File: config.mk
export PLATFORM = asap7
export DESIGN_NAME = reset_sequencer_flat
export DESIGN_NICKNAME = d
export VERILOG_FILES = /design/src/rtl/reset_seq_pkg.sv /design/src/rtl/reset_sequencer_if.sv /design/src/rtl/rst_sync.sv /design/src/rtl/reset_sequencer.sv /design/src/flat_wrapper.sv
export SDC_FILE = /design/constraint.sdc
export NUM_CORES = 1
export LEC_CHECK = 0
export BUFFER_PORTS_ARGS = -buffer_cell BUFx2_ASAP7_75t_R
export CAP_MARGIN = 0
export CORE_MARGIN = 2
export CORE_UTILIZATION = 53
export CORNER = TC
export DETAILED_ROUTE_END_ITERATION = 12
export PLACE_DENSITY = 0.83
export SETUP_SLACK_MARGIN = 20.0
export SLEW_MARGIN = 20
export SYNTH_ARGS = -nofsm -noshare
export SYNTH_HDL_FRONTEND = slang
export SYNTH_SLANG_ARGS = --single-unit
File: constraint.sdc
# times in ps, capacitances in fF
create_clock -name clk_i -period 380 [get_ports clk_i]
set_input_delay 38 -clock clk_i [delete_from_list [all_inputs] [get_ports clk_i]]
set_output_delay 38 -clock clk_i [all_outputs]
set_load 1 [all_outputs]
File: src/rtl/reset_seq_pkg.sv
// rtl/reset_seq_pkg.sv - shared state encoding and parameter limits for the reset sequencer
package reset_seq_pkg;

    typedef enum logic [1:0] {
        ST_HOLD  = 2'd0,
        ST_STAGE = 2'd1,
        ST_RUN   = 2'd2,
        ST_DONE  = 2'd3
    } seq_state_e;

    localparam int CHANNELS_MIN    = 1;
    localparam int CHANNELS_MAX    = 16;
    localparam int HOLD_CYCLES_MIN = 1;
    localparam int STAGE_GAP_MIN   = 1;

    // Width needed to hold values 0..n, never narrower than one bit.
    function automatic int cnt_w(input int n);
        return (n < 1) ? 1 : $clog2(n + 1);
    endfunction

endpackage

File: src/rtl/reset_sequencer_if.sv
// rtl/reset_sequencer_if.sv - staged reset outputs and soft reset request bundle
interface reset_sequencer_if #(
    parameter int CHANNELS = 3,
    parameter int CNT_W    = 32
);
    logic                soft_rst_i;
    logic [CHANNELS-1:0] rst_n_o;
    logic                all_released_o;
    logic [CNT_W-1:0]    cycle_cnt_o;
    logic                run_done_o;

    modport master (
        input  soft_rst_i,
        output rst_n_o,
        output all_released_o,
        output cycle_cnt_o,
        output run_done_o
    );

    modport slave (
        output soft_rst_i,
        input  rst_n_o,
        input  all_released_o,
        input  cycle_cnt_o,
        input  run_done_o
    );
endinterface

File: src/rtl/rst_sync.sv
// rtl/rst_sync.sv - two-flop reset synchronizer, asynchronous assert and synchronous release
module rst_sync (
    input  logic clk_i,
    input  logic rst_n_i,
    output logic rst_n_o
);
    logic meta_q;
    logic sync_q;

    always_ff @(posedge clk_i or negedge rst_n_i) begin
        if (!rst_n_i) begin
            meta_q <= 1'b0;
            sync_q <= 1'b0;
        end else begin
            meta_q <= 1'b1;
            sync_q <= meta_q;
        end
    end

    assign rst_n_o = sync_q;
endmodule

File: src/rtl/reset_sequencer.sv
// rtl/reset_sequencer.sv - holds, then releases channel resets one by one and times the run phase
module reset_sequencer
    import reset_seq_pkg::*;
#(
    parameter int CHANNELS    = 3,
    parameter int HOLD_CYCLES = 4,
    parameter int STAGE_GAP   = 2,
    parameter int RUN_CYCLES  = 1_000_000,
    parameter int CNT_W       = 32
) (
    input  logic              clk_i,
    input  logic              rst_n_i,
    reset_sequencer_if.master seq
);

    localparam int HW = cnt_w(HOLD_CYCLES);
    localparam int GW = cnt_w(STAGE_GAP);
    localparam int RW = cnt_w(CHANNELS);

    localparam logic [HW-1:0]    HOLD_LAST = HW'(HOLD_CYCLES - 1);
    localparam logic [GW-1:0]    GAP_LAST  = GW'(STAGE_GAP - 1);
    localparam logic [RW-1:0]    CH_LAST   = RW'(CHANNELS - 1);
    localparam logic [CNT_W-1:0] CNT_MAX   = '1;

    // A run target the saturating counter can never reach behaves like RUN_CYCLES=0.
    localparam longint CNT_MAX_L = (CNT_W >= 63) ? 64'h7fff_ffff_ffff_ffff
                                                 : (longint'(1) << CNT_W) - 1;
    localparam bit               RUN_REACH = (RUN_CYCLES > 0) &&
                                             (longint'(RUN_CYCLES) <= CNT_MAX_L);
    localparam logic [CNT_W-1:0] RUN_TGT   = CNT_W'(RUN_CYCLES);

    if (CHANNELS < CHANNELS_MIN || CHANNELS > CHANNELS_MAX) begin : g_bad_channels
        $error("reset_sequencer: CHANNELS must be within 1..16");
    end
    if (HOLD_CYCLES < HOLD_CYCLES_MIN) begin : g_bad_hold
        $error("reset_sequencer: HOLD_CYCLES must be at least 1");
    end
    if (STAGE_GAP < STAGE_GAP_MIN) begin : g_bad_gap
        $error("reset_sequencer: STAGE_GAP must be at least 1");
    end

    logic sync_rst_n;

    rst_sync u_rst_sync (
        .clk_i   (clk_i),
        .rst_n_i (rst_n_i),
        .rst_n_o (sync_rst_n)
    );

    seq_state_e       state_q, state_d;
    logic [HW-1:0]    hold_q,  hold_d;
    logic [GW-1:0]    gap_q,   gap_d;
    logic [RW-1:0]    rel_q,   rel_d;
    logic [CNT_W-1:0] cnt_q,   cnt_d;
    logic [CNT_W-1:0] cnt_inc;

    always_ff @(posedge clk_i or negedge sync_rst_n) begin
        if (!sync_rst_n) begin
            state_q <= ST_HOLD;
            hold_q  <= '0;
            gap_q   <= '0;
            rel_q   <= '0;
            cnt_q   <= '0;
        end else begin
            state_q <= state_d;
            hold_q  <= hold_d;
            gap_q   <= gap_d;
            rel_q   <= rel_d;
            cnt_q   <= cnt_d;
        end
    end

    assign cnt_inc = (cnt_q == CNT_MAX) ? cnt_q : cnt_q + 1'b1;

    always_comb begin
        state_d = state_q;
        hold_d  = hold_q;
        gap_d   = gap_q;
        rel_d   = rel_q;
        cnt_d   = cnt_q;
        if (seq.soft_rst_i) begin
            state_d = ST_HOLD;
            hold_d  = '0;
            gap_d   = '0;
            rel_d   = '0;
            cnt_d   = '0;
        end else begin
            unique case (state_q)
                ST_HOLD: begin
                    if (hold_q == HOLD_LAST) begin
                        hold_d = '0;
                        gap_d  = '0;
                        rel_d  = RW'(1);
                        cnt_d  = '0;
                        // A single channel passes through STAGE within this same edge.
                        state_d = (CHANNELS == 1) ? ST_RUN : ST_STAGE;
                    end else begin
                        hold_d = hold_q + 1'b1;
                    end
                end
                ST_STAGE: begin
                    if (gap_q == GAP_LAST) begin
                        gap_d = '0;
                        rel_d = rel_q + 1'b1;
                        if (rel_q == CH_LAST) begin
                            state_d = ST_RUN;
                            cnt_d   = '0;
                        end
                    end else begin
                        gap_d = gap_q + 1'b1;
                    end
                end
                ST_RUN: begin
                    cnt_d = cnt_inc;
                    if (RUN_REACH && (cnt_inc == RUN_TGT)) begin
                        state_d = ST_DONE;
                    end
                end
                ST_DONE: begin
                    cnt_d = cnt_inc;
                end
                default: begin
                    state_d = ST_HOLD;
                end
            endcase
        end
    end

    logic [CHANNELS-1:0] rst_n_out;
    logic                released_out;
    logic                done_out;

    // Channel i is released once more than i channels have been counted out.
    always_comb begin
        rst_n_out = '0;
        for (int i = 0; i < CHANNELS; i++) begin
            rst_n_out[i] = (RW'(i) < rel_q);
        end
        released_out = (state_q == ST_RUN) || (state_q == ST_DONE);
        done_out     = (state_q == ST_DONE);
    end

    assign seq.rst_n_o        = rst_n_out;
    assign seq.all_released_o = released_out;
    assign seq.cycle_cnt_o    = cnt_q;
    assign seq.run_done_o     = done_out;

endmodule

File: src/flat_wrapper.sv
// flat-port wrapper written by rule: the top's interface ports become plain ports
module reset_sequencer_flat import reset_seq_pkg::*;
#(
    parameter int CHANNELS    = 3,
    parameter int HOLD_CYCLES = 4,
    parameter int STAGE_GAP   = 2,
    parameter int RUN_CYCLES  = 1_000_000,
    parameter int CNT_W       = 32
)
  (clk_i, rst_n_i, seq_soft_rst_i, seq_rst_n_o, seq_all_released_o, seq_cycle_cnt_o, seq_run_done_o);
  reset_sequencer_if #(.CHANNELS(CHANNELS), .CNT_W(CNT_W)) seq_i ();
  input  logic clk_i;
  input  logic rst_n_i;
  input wire logic [$bits(seq_i.soft_rst_i)-1:0] seq_soft_rst_i;
  output wire logic [$bits(seq_i.rst_n_o)-1:0] seq_rst_n_o;
  output wire logic [$bits(seq_i.all_released_o)-1:0] seq_all_released_o;
  output wire logic [$bits(seq_i.cycle_cnt_o)-1:0] seq_cycle_cnt_o;
  output wire logic [$bits(seq_i.run_done_o)-1:0] seq_run_done_o;
  assign seq_i.soft_rst_i = seq_soft_rst_i;
  assign seq_rst_n_o = seq_i.rst_n_o;
  assign seq_all_released_o = seq_i.all_released_o;
  assign seq_cycle_cnt_o = seq_i.cycle_cnt_o;
  assign seq_run_done_o = seq_i.run_done_o;
  reset_sequencer #(.CHANNELS(CHANNELS), .HOLD_CYCLES(HOLD_CYCLES), .STAGE_GAP(STAGE_GAP), .RUN_CYCLES(RUN_CYCLES), .CNT_W(CNT_W)) u_core (.clk_i(clk_i), .rst_n_i(rst_n_i), .seq(seq_i));
endmodule
==> impl_results.md, run 1 <==
* Hold crit path type: input pin to async pin
* Failing checks: setup timing
* Startpoint types: flip-flop
* Pre-CTS setup slack at -5.69 ps
* Die Area at 168 um^2
* Largest net degree at the start of global routing at 42
* Post-cts sizing count at 0
* Post-synth cell types at 30
* Slew HR at 0.595
* Tcrit/Tclk final at 1.04
* Vias/cell at 7.00
* Vias in the first global route at 3238
* Max clock buf depth at 2
* Final net count at 456
* Root cell of the clock tree: BUFx2
* Yosys warnings at 1
* Clock Latency Late Sink at 56 ps
* Total global routing overflow at 0
* Worst Reg-to-Reg Cells at 8
* DIE WIDTH at 13.0 um
* CP max stage delay at 69 ps
* CP top delay family: simple AND/OR/NAND/NOR gates
* DR pass1 iterations at 4
* Area Overhead vs Synth at 24.9%
* Most frequent CP cell: OR5x1
* Top fanout value on the critical path at 5
* Reg-to-Reg End: u_core.state_q[0]
* Worst ir drop on vdd at 2.41 mV
* Post-route ant nets at 0
* Critical path required time at 419 ps
* Initial drt markers at 124
* Register area share after synthesis at 0.384
* Top FF cell, synth: DFFASRHQNx1
* Row Count at 32
* Hold Violations, Final at 0
* Residual DRC at 0
* WL/cell at 1.95 um
* Min Tclk post-route at 396 ps
* Share of flip-flops with an asynchronous set or reset at 1.00
* Yosys top cell area share at 0.384
* CTS Buf Count at 5
* Crit path DAT at 434 ps
* Fill count at 448
* Fmax at 2530 MHz
* Max Cap Viol at 0
* Final worst setup slack at -15.6 ps
* Total wire length at 1010 um
* Synthesized cell area at 42.5 um^2
* Setup CP Type: flip-flop to flip-flop
* Synth Register Bits at 43
* Post-DP HPWL at 790 um
* PwrDens at 7560 nW/um^2
* Area leader, netlist: DFFASRHQNx1
* GR Util All Layers at 0.0735
* Slew Viols, Final at 0
* Placer Congestion at 0.599
* Reg area at 16.3 um^2
* Outcome: finished, violations left
* Critical path endpoint category: flip-flop
* CTS sink count at 43
* IO buf count at 39
* CP bufs+invs at 0
* First-pass GRT wire length at 1620 um
* Initial core utilization at 0.555
* RSZ-0062 raised after global routing: yes
* Io pins at 40
* CTS tree: built
* Gate Count Post-Synth at 325
* Crit-path slowest cell: DFFASRHQNx1
* H-tree levels at 2
* Share of post-route cells with drive strength above 1 at 0.336
* Ant diodes at 0
* Die Ht at 13.0 um
* Static leakage at 47.3 nW
* Slew @ Worst Pin at 130 ps
* Sum Neg Setup Slack at -15.6 ps
* Vias at 3617
* FF-to-FF setup slack at -16 ps
* Clk slew on worst S/H paths at 43 ps
* Synth area leaders: DFFASRHQNx1 38%, AO21x1 6.0%, OR4x1 5.0%, INVx1 4.8%, OR3x1 3.9%
* CORE AREA at 76.5 um^2
* Reg-to-Reg Start: u_core.seq.cycle_cnt_o[0]
* Clock Skew at 6.26 ps
* # setup viols final at 1
* Avg Cell Area, Syn at 0.131 um^2
* Multi-input gate area at 22.0 um^2
* Crit-path cells: OR5x1 -> OR3x1 -> OR4x1 -> AND4x1 -> OR5x1 -> OR5x1 -> OA31x2 -> AOI21x1
## stage by stage
step / cells / area (um^2) / util / hold WS (ps) / total power [mW]
2_1_floorplan: 368 / 44.4 / - / 16.8 / 0.303
3_5_place_dp: 502 / 51.9 / 0.678 / 30.4 / 0.340
5_1_grt: 517 / 53.1 / 0.694 / 5.03 / 0.418
6_report: 517 / 53.1 / 0.694 / 7.25 / 0.401
3_3_place_gp: 502 / 51.9 / 0.678 / 30.3 / 0.337
4_1_cts: 514 / 52.8 / 0.690 / 6.57 / 0.399
## worst min-delay path: stages
cell and delay (ps):
BUFx2 13, BUFx2 15, BUFx2 15, BUFx2 17
## per-layer routing
metal	GRT usage	wire length, um	up-vias
M3	0.148	494	301
M6	0	0	0
M7	0	0	-
M4	0.0219	138	38
M2	0.170	344	1930
M5	0.0163	30	0
M1	-	-	1348
## cell type report
| cell class | count | area share |
|---|---|---|
| inverter | 47 | 0.0387 |
| tap | 64 | 0.0352 |
| tie | 44 | 0.0363 |
| multi-input combinational | 210 | 0.414 |
| timing repair buffer | 102 | 0.159 |
| sequential | 43 | 0.307 |
| clock inverter | 2 | 0.00302 |
| clock buffer | 5 | 0.00687 |
## synthesized netlist by cell type (all sizes together) (6+ instances only)
cell       count
AND2           8
AND3          12
AND4           6
AO21          29
AO32          13
AOI21         10
BUF           24
DFFASRHQN     43
INV           47
NAND2         13
NOR2          15
OA21           8
OAI21         11
OR2           10
OR3           19
OR4           21
OR5            7
XNOR2         10
## report_power, final
group / total, mW / internal [mW] / leakage [nW] / switching, mW
sequential: 0.117 / 0.104 / 6.26 / 0.0132
clock: 0.0610 / 0.0159 / 0.520 / 0.0450
combinational: 0.223 / 0.0917 / 40.5 / 0.131
## sequential cells by signal, summed over array words and instances (netlist names)
| signal | count |
|---|---|
| u_core.seq.cycle_cnt_o | 32 |
| u_core.rel_q | 2 |
| u_core.u_rst_sync.rst_n_o | 1 |
| u_core.state_q | 2 |
| u_core.u_rst_sync.meta_q | 1 |
| u_core.gap_q | 2 |
| u_core.hold_q | 3 |
## worst max path at each step
stage / from / to / slack, ps / depth (start not counted)
2_1_floorplan: u_core.seq.cycle_cnt_o[0] / u_core.state_q[0] / -36 / 11
3_3_place_gp: u_core.seq.cycle_cnt_o[0] / u_core.state_q[0] / 0.4 / 8
3_5_place_dp: u_core.seq.cycle_cnt_o[25] / u_core.state_q[0] / -6 / 8
4_1_cts: u_core.seq.cycle_cnt_o[0] / u_core.state_q[0] / -11 / 8
5_1_grt: u_core.seq.cycle_cnt_o[0] / u_core.state_q[0] / -22 / 8
6_report: u_core.seq.cycle_cnt_o[0] / u_core.state_q[0] / -16 / 8
## cell usage in the layout (no fill, tap or decap), types with 13 or more instances in the layout
master,Yosys,final
AO21x1,29,29
NAND2x1,13,13
DFFASRHQNx1,43,43
BUFx3,0,57
NOR2x1,15,15
INVx1,47,47
OR4x1,21,21
AO32x1,13,13
OR3x1,19,19
BUFx2,19,48
TIEHIx1,1,44
## logic make-up (layout without fill, tap and decap cells)
family | after synthesis | in the layout | synth area share
buf+inv | 71 | 156 | 0.0981
simple gates | 117 | 117 | 0.263
flops | 43 | 43 | 0.384
xor+xnor | 11 | 11 | 0.0415
compound gates | 82 | 82 | 0.212
other cells | 1 | 44 | 0.00103
## repair_timing
action,4_1_cts,5_1_grt
endpoints found under the hold margin,3,0
setup buffers,1,3
pin swaps,1,0
cloned,0,0
setup endpoints to repair,2,4
hold buffers,4,0
(Power assumes the default switching activity.)
==> run 2, diff against run 1 <==
==> constraint.sdc (replaced) <==
# times in ps, capacitances in fF
create_clock -name clk_i -period 320 [get_ports clk_i]
set_input_delay 32 -clock clk_i [delete_from_list [all_inputs] [get_ports clk_i]]
set_output_delay 32 -clock clk_i [all_outputs]
set_load 1 [all_outputs]
==> run 2 against run 1 <==
The flow still finishes with violations (setup timing); non-clock buffer count up 47; sequential cell count unchanged; critical endpoint unchanged; largest cell class unchanged; via count up 8.3%; die area unchanged; power up 26%; count of clock-buffer cells in the layout up 1; critical path depth up 1.
==> impl_results.md, run 2 (synthesis gave the netlist of run 1 again) <==
* Outcome: finished, violations left
* Failing checks: setup timing
* Vias/cell at 6.96
* # setup viols final at 27
* RSZ-0062 raised after global routing: yes
* Slew Viols, Final at 0
* Largest net degree at the start of global routing at 23
* Post-DP HPWL at 827 um
* GR Util All Layers at 0.0787
* Placer Congestion at 0.602
* CORE AREA at 76.5 um^2
* Reg-to-Reg End: u_core.state_q[0]
* Total global routing overflow at 0
* Vias at 3918
* Worst Setup SP: u_core.seq.cycle_cnt_o[10]
* Clock Latency Late Sink at 55 ps
* H-tree levels at 2
* Total wire length at 1120 um
* Hold Violations, Final at 0
* Slew @ Worst Pin at 105 ps
* Clk slew on worst S/H paths at 37 ps
* Io pins at 40
* CTS tree: built
* Clock Skew at 5.73 ps
* Hold crit path type: input pin to async pin
* First-pass GRT wire length at 1730 um
* Reg-to-Reg Start: u_core.seq.cycle_cnt_o[10]
* Critical path endpoint category: flip-flop
* Static leakage at 59.1 nW
* DIE WIDTH at 13.0 um
* Max Cap Viol at 0
* Tcrit/Tclk final at 1.23
* Dpl cells at 531
* IO buf count at 39
* Row Count at 32
* Critical path required time at 357 ps
* Startpoint types: flip-flop
* Vias in the first global route at 3521
* CTS Buf Count at 5
* Final worst setup slack at -72.8 ps
* Final net count at 503
* Max clock buf depth at 2
* Worst Reg-to-Reg Cells at 9
* PwrDens at 8700 nW/um^2
* Initial core utilization at 0.555
* Commonest non-fill, non-tap cell in the layout: BUFx3
* Root cell of the clock tree: BUFx2
* Slew HR at 0.670
* Post-route ant nets at 0
* Die Ht at 13.0 um
* Fill count at 335
* Area Overhead vs Synth at 37.1%
* Max reg flops at 32
* Fin util at 0.762
* Share of post-route cells with drive strength above 1 at 0.409
* Min Tclk post-route at 393 ps
* Commonest non-fill, non-tap cells in the layout: 93 x BUFx3, 49 x BUFx2, 46 x INVx1
* Setup CP Type: flip-flop to flip-flop
* Crit path to: u_core.state_q[0]
* Worst ir drop on vdd at 3.28 mV
* Ant diodes at 0
* Die Area at 168 um^2
* CTS sink count at 43
* WL/cell at 1.99 um
* FF-to-FF setup slack at -73 ps
* Fmax at 2550 MHz
* Non-filler instance count after layout at 563
* DR pass1 iterations at 4
* Top fanout value on the critical path at 5
* Crit path DAT at 430 ps
* Initial drt markers at 98
* Residual DRC at 0
run 2: changes by cell type in the layout (fill, tap and decap cells not counted), sizes merged:
cell	before	now
INV	49	47
BUF	107	155
run 2: layout make-up:
| class | instances | area, um^2 | share of cell area |
|---|---|---|---|
| sequential | 43 | 16.3 | 0.280 |
| tie | 44 | 1.92 | 0.0330 |
| clock buffer | 6 | 0.437 | 0.00751 |
| multi-input combinational | 210 | 22.5 | 0.386 |
| tap | 64 | 1.87 | 0.0320 |
| inverter | 47 | 2.07 | 0.0355 |
| timing repair buffer | 149 | 13.2 | 0.226 |
run 2: report_power, final:
| group | internal, mW | switching, mW | leakage, nW |
|---|---|---|---|
| Sequential | 0.124 | 0.0140 | 6.26 |
| Clock | 0.0191 | 0.0477 | 0.409 |
| Combinational | 0.133 | 0.169 | 52.5 |
| Total | 0.276 | 0.231 | 59.1 |
run 2: what timing repair did:
item | 4_1_cts | 5_1_grt
resized for setup | 15 | 10
setup buffers | 11 | 10
hold buffers | 4 | 0
pin swaps | 19 | 14
hold endpoints to repair | 3 | 0
setup endpoints to repair | 32 | 31
gates cloned | 1 | 0
run 2: how the worst min path moves through the flow:
stage | start | end | slack, ps | cells past startpoint
6_report | rst_n_i | u_core.u_rst_sync.rst_n_o | 7 | 4
5_1_grt | rst_n_i | u_core.u_rst_sync.rst_n_o | 3 | 4
4_1_cts | rst_n_i | u_core.u_rst_sync.rst_n_o | 5 | 4
3_5_place_dp | rst_n_i | u_core.u_rst_sync.meta_q | 24 | 1
3_3_place_gp | rst_n_i | u_core.u_rst_sync.meta_q | 24 | 1
2_1_floorplan | rst_n_i | u_core.u_rst_sync.meta_q | 11 | 0
run 2: worst max-delay path: stages (launching register included):
cell and delay [ps]:
DFFASRHQNx1 71, OR4x1 46, BUFx3 25, OR2x2 24, OR4x1 53, AND5x1 40, OA21x2 27, OR5x1 49
OA31x2 27, AOI21x1 12
run 2: through the flow:
stage	hold slack (ps)	worst slack, ps	power [mW]	cell area (um^2)	setup TNS, ps
6_report	6.58	-72.8	0.507	58.3	-597
4_1_cts	5.17	-66.6	0.499	57.0	-330
3_3_place_gp	24.3	-61.7	0.421	54.4	-295
3_5_place_dp	24.5	-62.5	0.427	54.4	-358
2_1_floorplan	10.8	-95.5	0.360	44.4	-547
5_1_grt	3.48	-77.8	0.524	58.3	-735
run 2: layer usage:
| layer | share of wire | routed length (um) | track usage | vias to the layer above |
|---|---|---|---|---|
| M2 | 0.34 | 378 | 0.170 | 2109 |
| M4 | 0.12 | 136 | 0.0219 | 36 |
| M1 | - | - | - | 1440 |
| M3 | 0.51 | 575 | 0.170 | 333 |
| M6 | 0 | 0 | 0 | 0 |
| M7 | 0 | 0 | 0 | - |
| M5 | 0.028 | 32 | 0.0178 | 0 |
==> run 3, diff against run 2 <==
--- a/config.mk
+++ b/config.mk
@@ -5,12 +5,14 @@
 export SDC_FILE = /design/constraint.sdc
 export NUM_CORES = 1
 export LEC_CHECK = 0
+export ABC_AREA = 1
 export BUFFER_PORTS_ARGS = -buffer_cell BUFx2_ASAP7_75t_R
 export CAP_MARGIN = 0
 export CORE_MARGIN = 2
-export CORE_UTILIZATION = 53
+export CORE_UTILIZATION = 54
 export CORNER = TC
 export DETAILED_ROUTE_END_ITERATION = 12
+export MAX_ROUTING_LAYER = M5
 export PLACE_DENSITY = 0.83
 export SETUP_SLACK_MARGIN = 20.0
 export SLEW_MARGIN = 20
==> run 3 against run 2 <==
The flow still finishes with violations (setup timing); global-route usage grew 2.5 points; count of clock-buffer cells in the layout grew 1; synthesized cell count grew 21%; combinational power shrank 6%; sequential cell count is the same; clock power grew 35%; cell count grew 15%; utilization is essentially flat; critical path type unchanged; clock skew grew 0.43 ps.
==> impl_results.md, run 3 <==
* Outcome: finished, violations left
* Failing checks: setup timing
* Clock Latency Late Sink at 59 ps
* CP max stage delay at 74 ps
* Commonest non-fill, non-tap cell in the layout: BUFx3
* Clock Skew at 6.16 ps
* Final worst setup slack at -56.1 ps
* Placer Congestion at 0.678
* PwrDens at 7300 nW/um^2
* CP top delay family: simple AND/OR/NAND/NOR gates
* Dpl cells at 622
* Slew HR at 0.607
* CTS Buf Count at 5
* Yosys top cell area share at 0.316
* Share of post-route cells with drive strength above 1 at 0.434
* Fmax at 2660 MHz
* Post-synth cell types at 31
* Critical path endpoint category: flip-flop
* DIE WIDTH at 13.8 um
* Top fanout value on the critical path at 4
* CTS sink count at 43
* Vias/cell at 6.60
* Final net count at 582
* Area leader, netlist: DFFASRHQNx1
* Ant diodes at 0
* CORE AREA at 91.3 um^2
* Critical path required time at 363 ps
* Gr busiest metal: M3
* DR pass1 iterations at 4
* Post-DP HPWL at 926 um
* Xor/xnor cell area share of the yosys netlist at 0.0936
* Row Count at 35
* Initial core utilization at 0.564
* WL/cell at 1.96 um
* Synthesized cell area at 51.5 um^2
* CTS tree: built
* FF-to-FF setup slack at -56 ps
* Vias at 4291
* Crit path DAT at 419 ps
* Gate Count Post-Synth at 393
* Residual DRC at 0
* Hold Violations, Final at 0
* Initial drt markers at 57
* Largest family of logic cells by synthesized area: simple AND/OR/NAND/NOR gates
* GR Util M4 at 0.0199
* Min Tclk post-route at 376 ps
* Worst ir drop on vdd at 3.71 mV
* Simple logic cell fraction of the synthesized area at 0.333
* Root cell of the clock tree: BUFx2
* CP bufs+invs at 2
* IO buf count at 39
* Largest net degree at the start of global routing at 42
* Max reg flops at 32
* Share of flip-flops with an asynchronous set or reset at 1.00
* M3 Use GR at 0.183
* Max clock buf depth at 2
* H-tree levels at 2
* Slew @ Worst Pin at 126 ps
* GR Util All Layers at 0.103
* Slew Viols, Final at 0
* Total wire length at 1280 um
* Io pins at 40
* Top-count cell post-synth: NOR2x1
* Top FF cell, synth: DFFASRHQNx1
* Static leakage at 67.2 nW
* Avg Cell Area, Syn at 0.131 um^2
* M2 GRT Util at 0.162
* Non-filler instance count after layout at 650
* Commonest cells post-synth: 61 x NOR2x1, 59 x INVx1, 43 x DFFASRHQNx1
* Yosys warnings at 1
* Most frequent CP cell: NAND2x2
* # setup viols final at 4
* Total global routing overflow at 0
* Synth area leaders: DFFASRHQNx1 32%, NOR2x1 10%, XOR2x2 9.0%, AO32x1 7.0%, NAND2x1 6.8%
* Post-route ant nets at 0
* Die Ht at 13.8 um
* Register area share after synthesis at 0.316
* Sum Neg Setup Slack at -141 ps
* Crit-path slowest cell: DFFASRHQNx1
* Max Cap Viol at 0
* Commonest non-fill, non-tap cells in the layout: 90 x BUFx3, 56 x NOR2x1, 55 x INVx1
* Synth Register Bits at 43
* Vias in the first global route at 4139
* Hold crit path type: input pin to flip-flop
* Startpoint types: flip-flop
* First-pass GRT wire length at 2010 um
* Clk slew on worst S/H paths at 43 ps
* Die Area at 190 um^2
* Area Overhead vs Synth at 35.0%
* Compound-gate portion of the synthesized area at 0.177
* Adder-cell area share of the yosys netlist at 0
* Fin util at 0.762
* Tcrit/Tclk final at 1.18
* Crit-path cells: NOR2x2 -> NAND2x2 -> NOR2x2 -> NAND2x2 -> NOR2x2 -> NAND2x2 -> BUFx6f -> NAND3x2 -> NAND3x1 -> INVx1 -> NAND3x1 -> NOR2x1 -> AOI21x1 -> NAND2x1 -> NAND2x2
* Setup CP Type: flip-flop to flip-flop
* RSZ-0062 raised after global routing: yes
[run 3: changes by cell type after synthesis, moves of 13 or more]
cell	previous run	this run
AO21x1	29	5
AO32x1	13	31
NAND2x1	13	40
NOR2x1	15	61
NOR2x2	0	13
OAI21x1	11	24
OR3x1	19	0
OR4x1	21	0
XOR2x2	1	29
[run 3: cell families (layout without fill, tap and decap cells)]
family          after synthesis  count (layout)
xor+xnor                     30              30
other cells                   1              44
compound gates               79              79
flops                        43              43
simple gates                164             164
buf+inv                      76             220
[run 3: what timing repair did]
action,CTS,global route
pin swaps,23,26
gates cloned,3,2
endpoints found under the hold margin,2,0
hold buffers,4,0
endpoints found under the setup margin,30,34
setup buffers,7,4
gates resized for setup,23,20
[run 3: layer usage]
metal  wire (um)  vias up
M4           160       40
M3           701      299
M6             0        0
M2           384     2351
M7             0        -
M5            30        0
M1             -     1601
[run 3: area by class of cell]
class / count / area (um^2)
flip-flops and latches: 43 / 16.3
clock buffers: 7 / 0.642
clock inverters: 1 / 0.0875
well taps: 70 / 2.04
repair buffers: 148 / 13.1
inverters: 64 / 3.02
fillers: 400 / 21.8
multi-input cells: 273 / 32.4
tie cells: 44 / 1.92
[run 3: final timing paths]
kind                                                 from                         to  cells after the start
worst min register to register   u_core.u_rst_sync.meta_q  u_core.u_rst_sync.rst_n_o                      1
worst max-delay path            u_core.seq.cycle_cnt_o[0]          u_core.state_q[0]                     15
worst max register to register  u_core.seq.cycle_cnt_o[0]          u_core.state_q[0]                     15
max in group asynchronous       u_core.u_rst_sync.rst_n_o  u_core.seq.cycle_cnt_o[0]                      2
min in group asynchronous                         rst_n_i  u_core.u_rst_sync.rst_n_o                      5
worst min-delay path                       seq_soft_rst_i           u_core.hold_q[0]                      3
[run 3: through the flow]
step           hold WS, ps  setup slack [ps]  power, mW  cell area (um^2)
6_report              6.25             -56.1      0.508              69.6
5_1_grt               5.14             -67.4      0.527              69.6
4_1_cts               4.88             -49.8      0.474              68.4
3_5_place_dp          24.4             -52.6      0.360              65.4
3_3_place_gp          24.3             -45.1      0.356              65.4
2_1_floorplan         10.8             -55.7      0.291              53.8
[run 3: worst reg2reg max path, stage delays in order (launching register included)]
cell,delay (ps)
DFFASRHQNx1,74
NOR2x2,21
NAND2x2,20
NOR2x2,23
NAND2x2,25
NOR2x2,18
NAND2x2,25
BUFx6f,26
NAND3x2,11
NAND3x1,26
INVx1,20
NAND3x1,20
NOR2x1,15
AOI21x1,14
NAND2x1,14
NAND2x2,11
[run 3: report_power, final]
group / switching (mW) / internal, mW / total [mW] / leakage (nW)
combinational: 0.152 / 0.131 / 0.283 / 60.1
sequential: 0.0173 / 0.118 / 0.135 / 6.26
clock: 0.0564 / 0.0336 / 0.0900 / 0.819
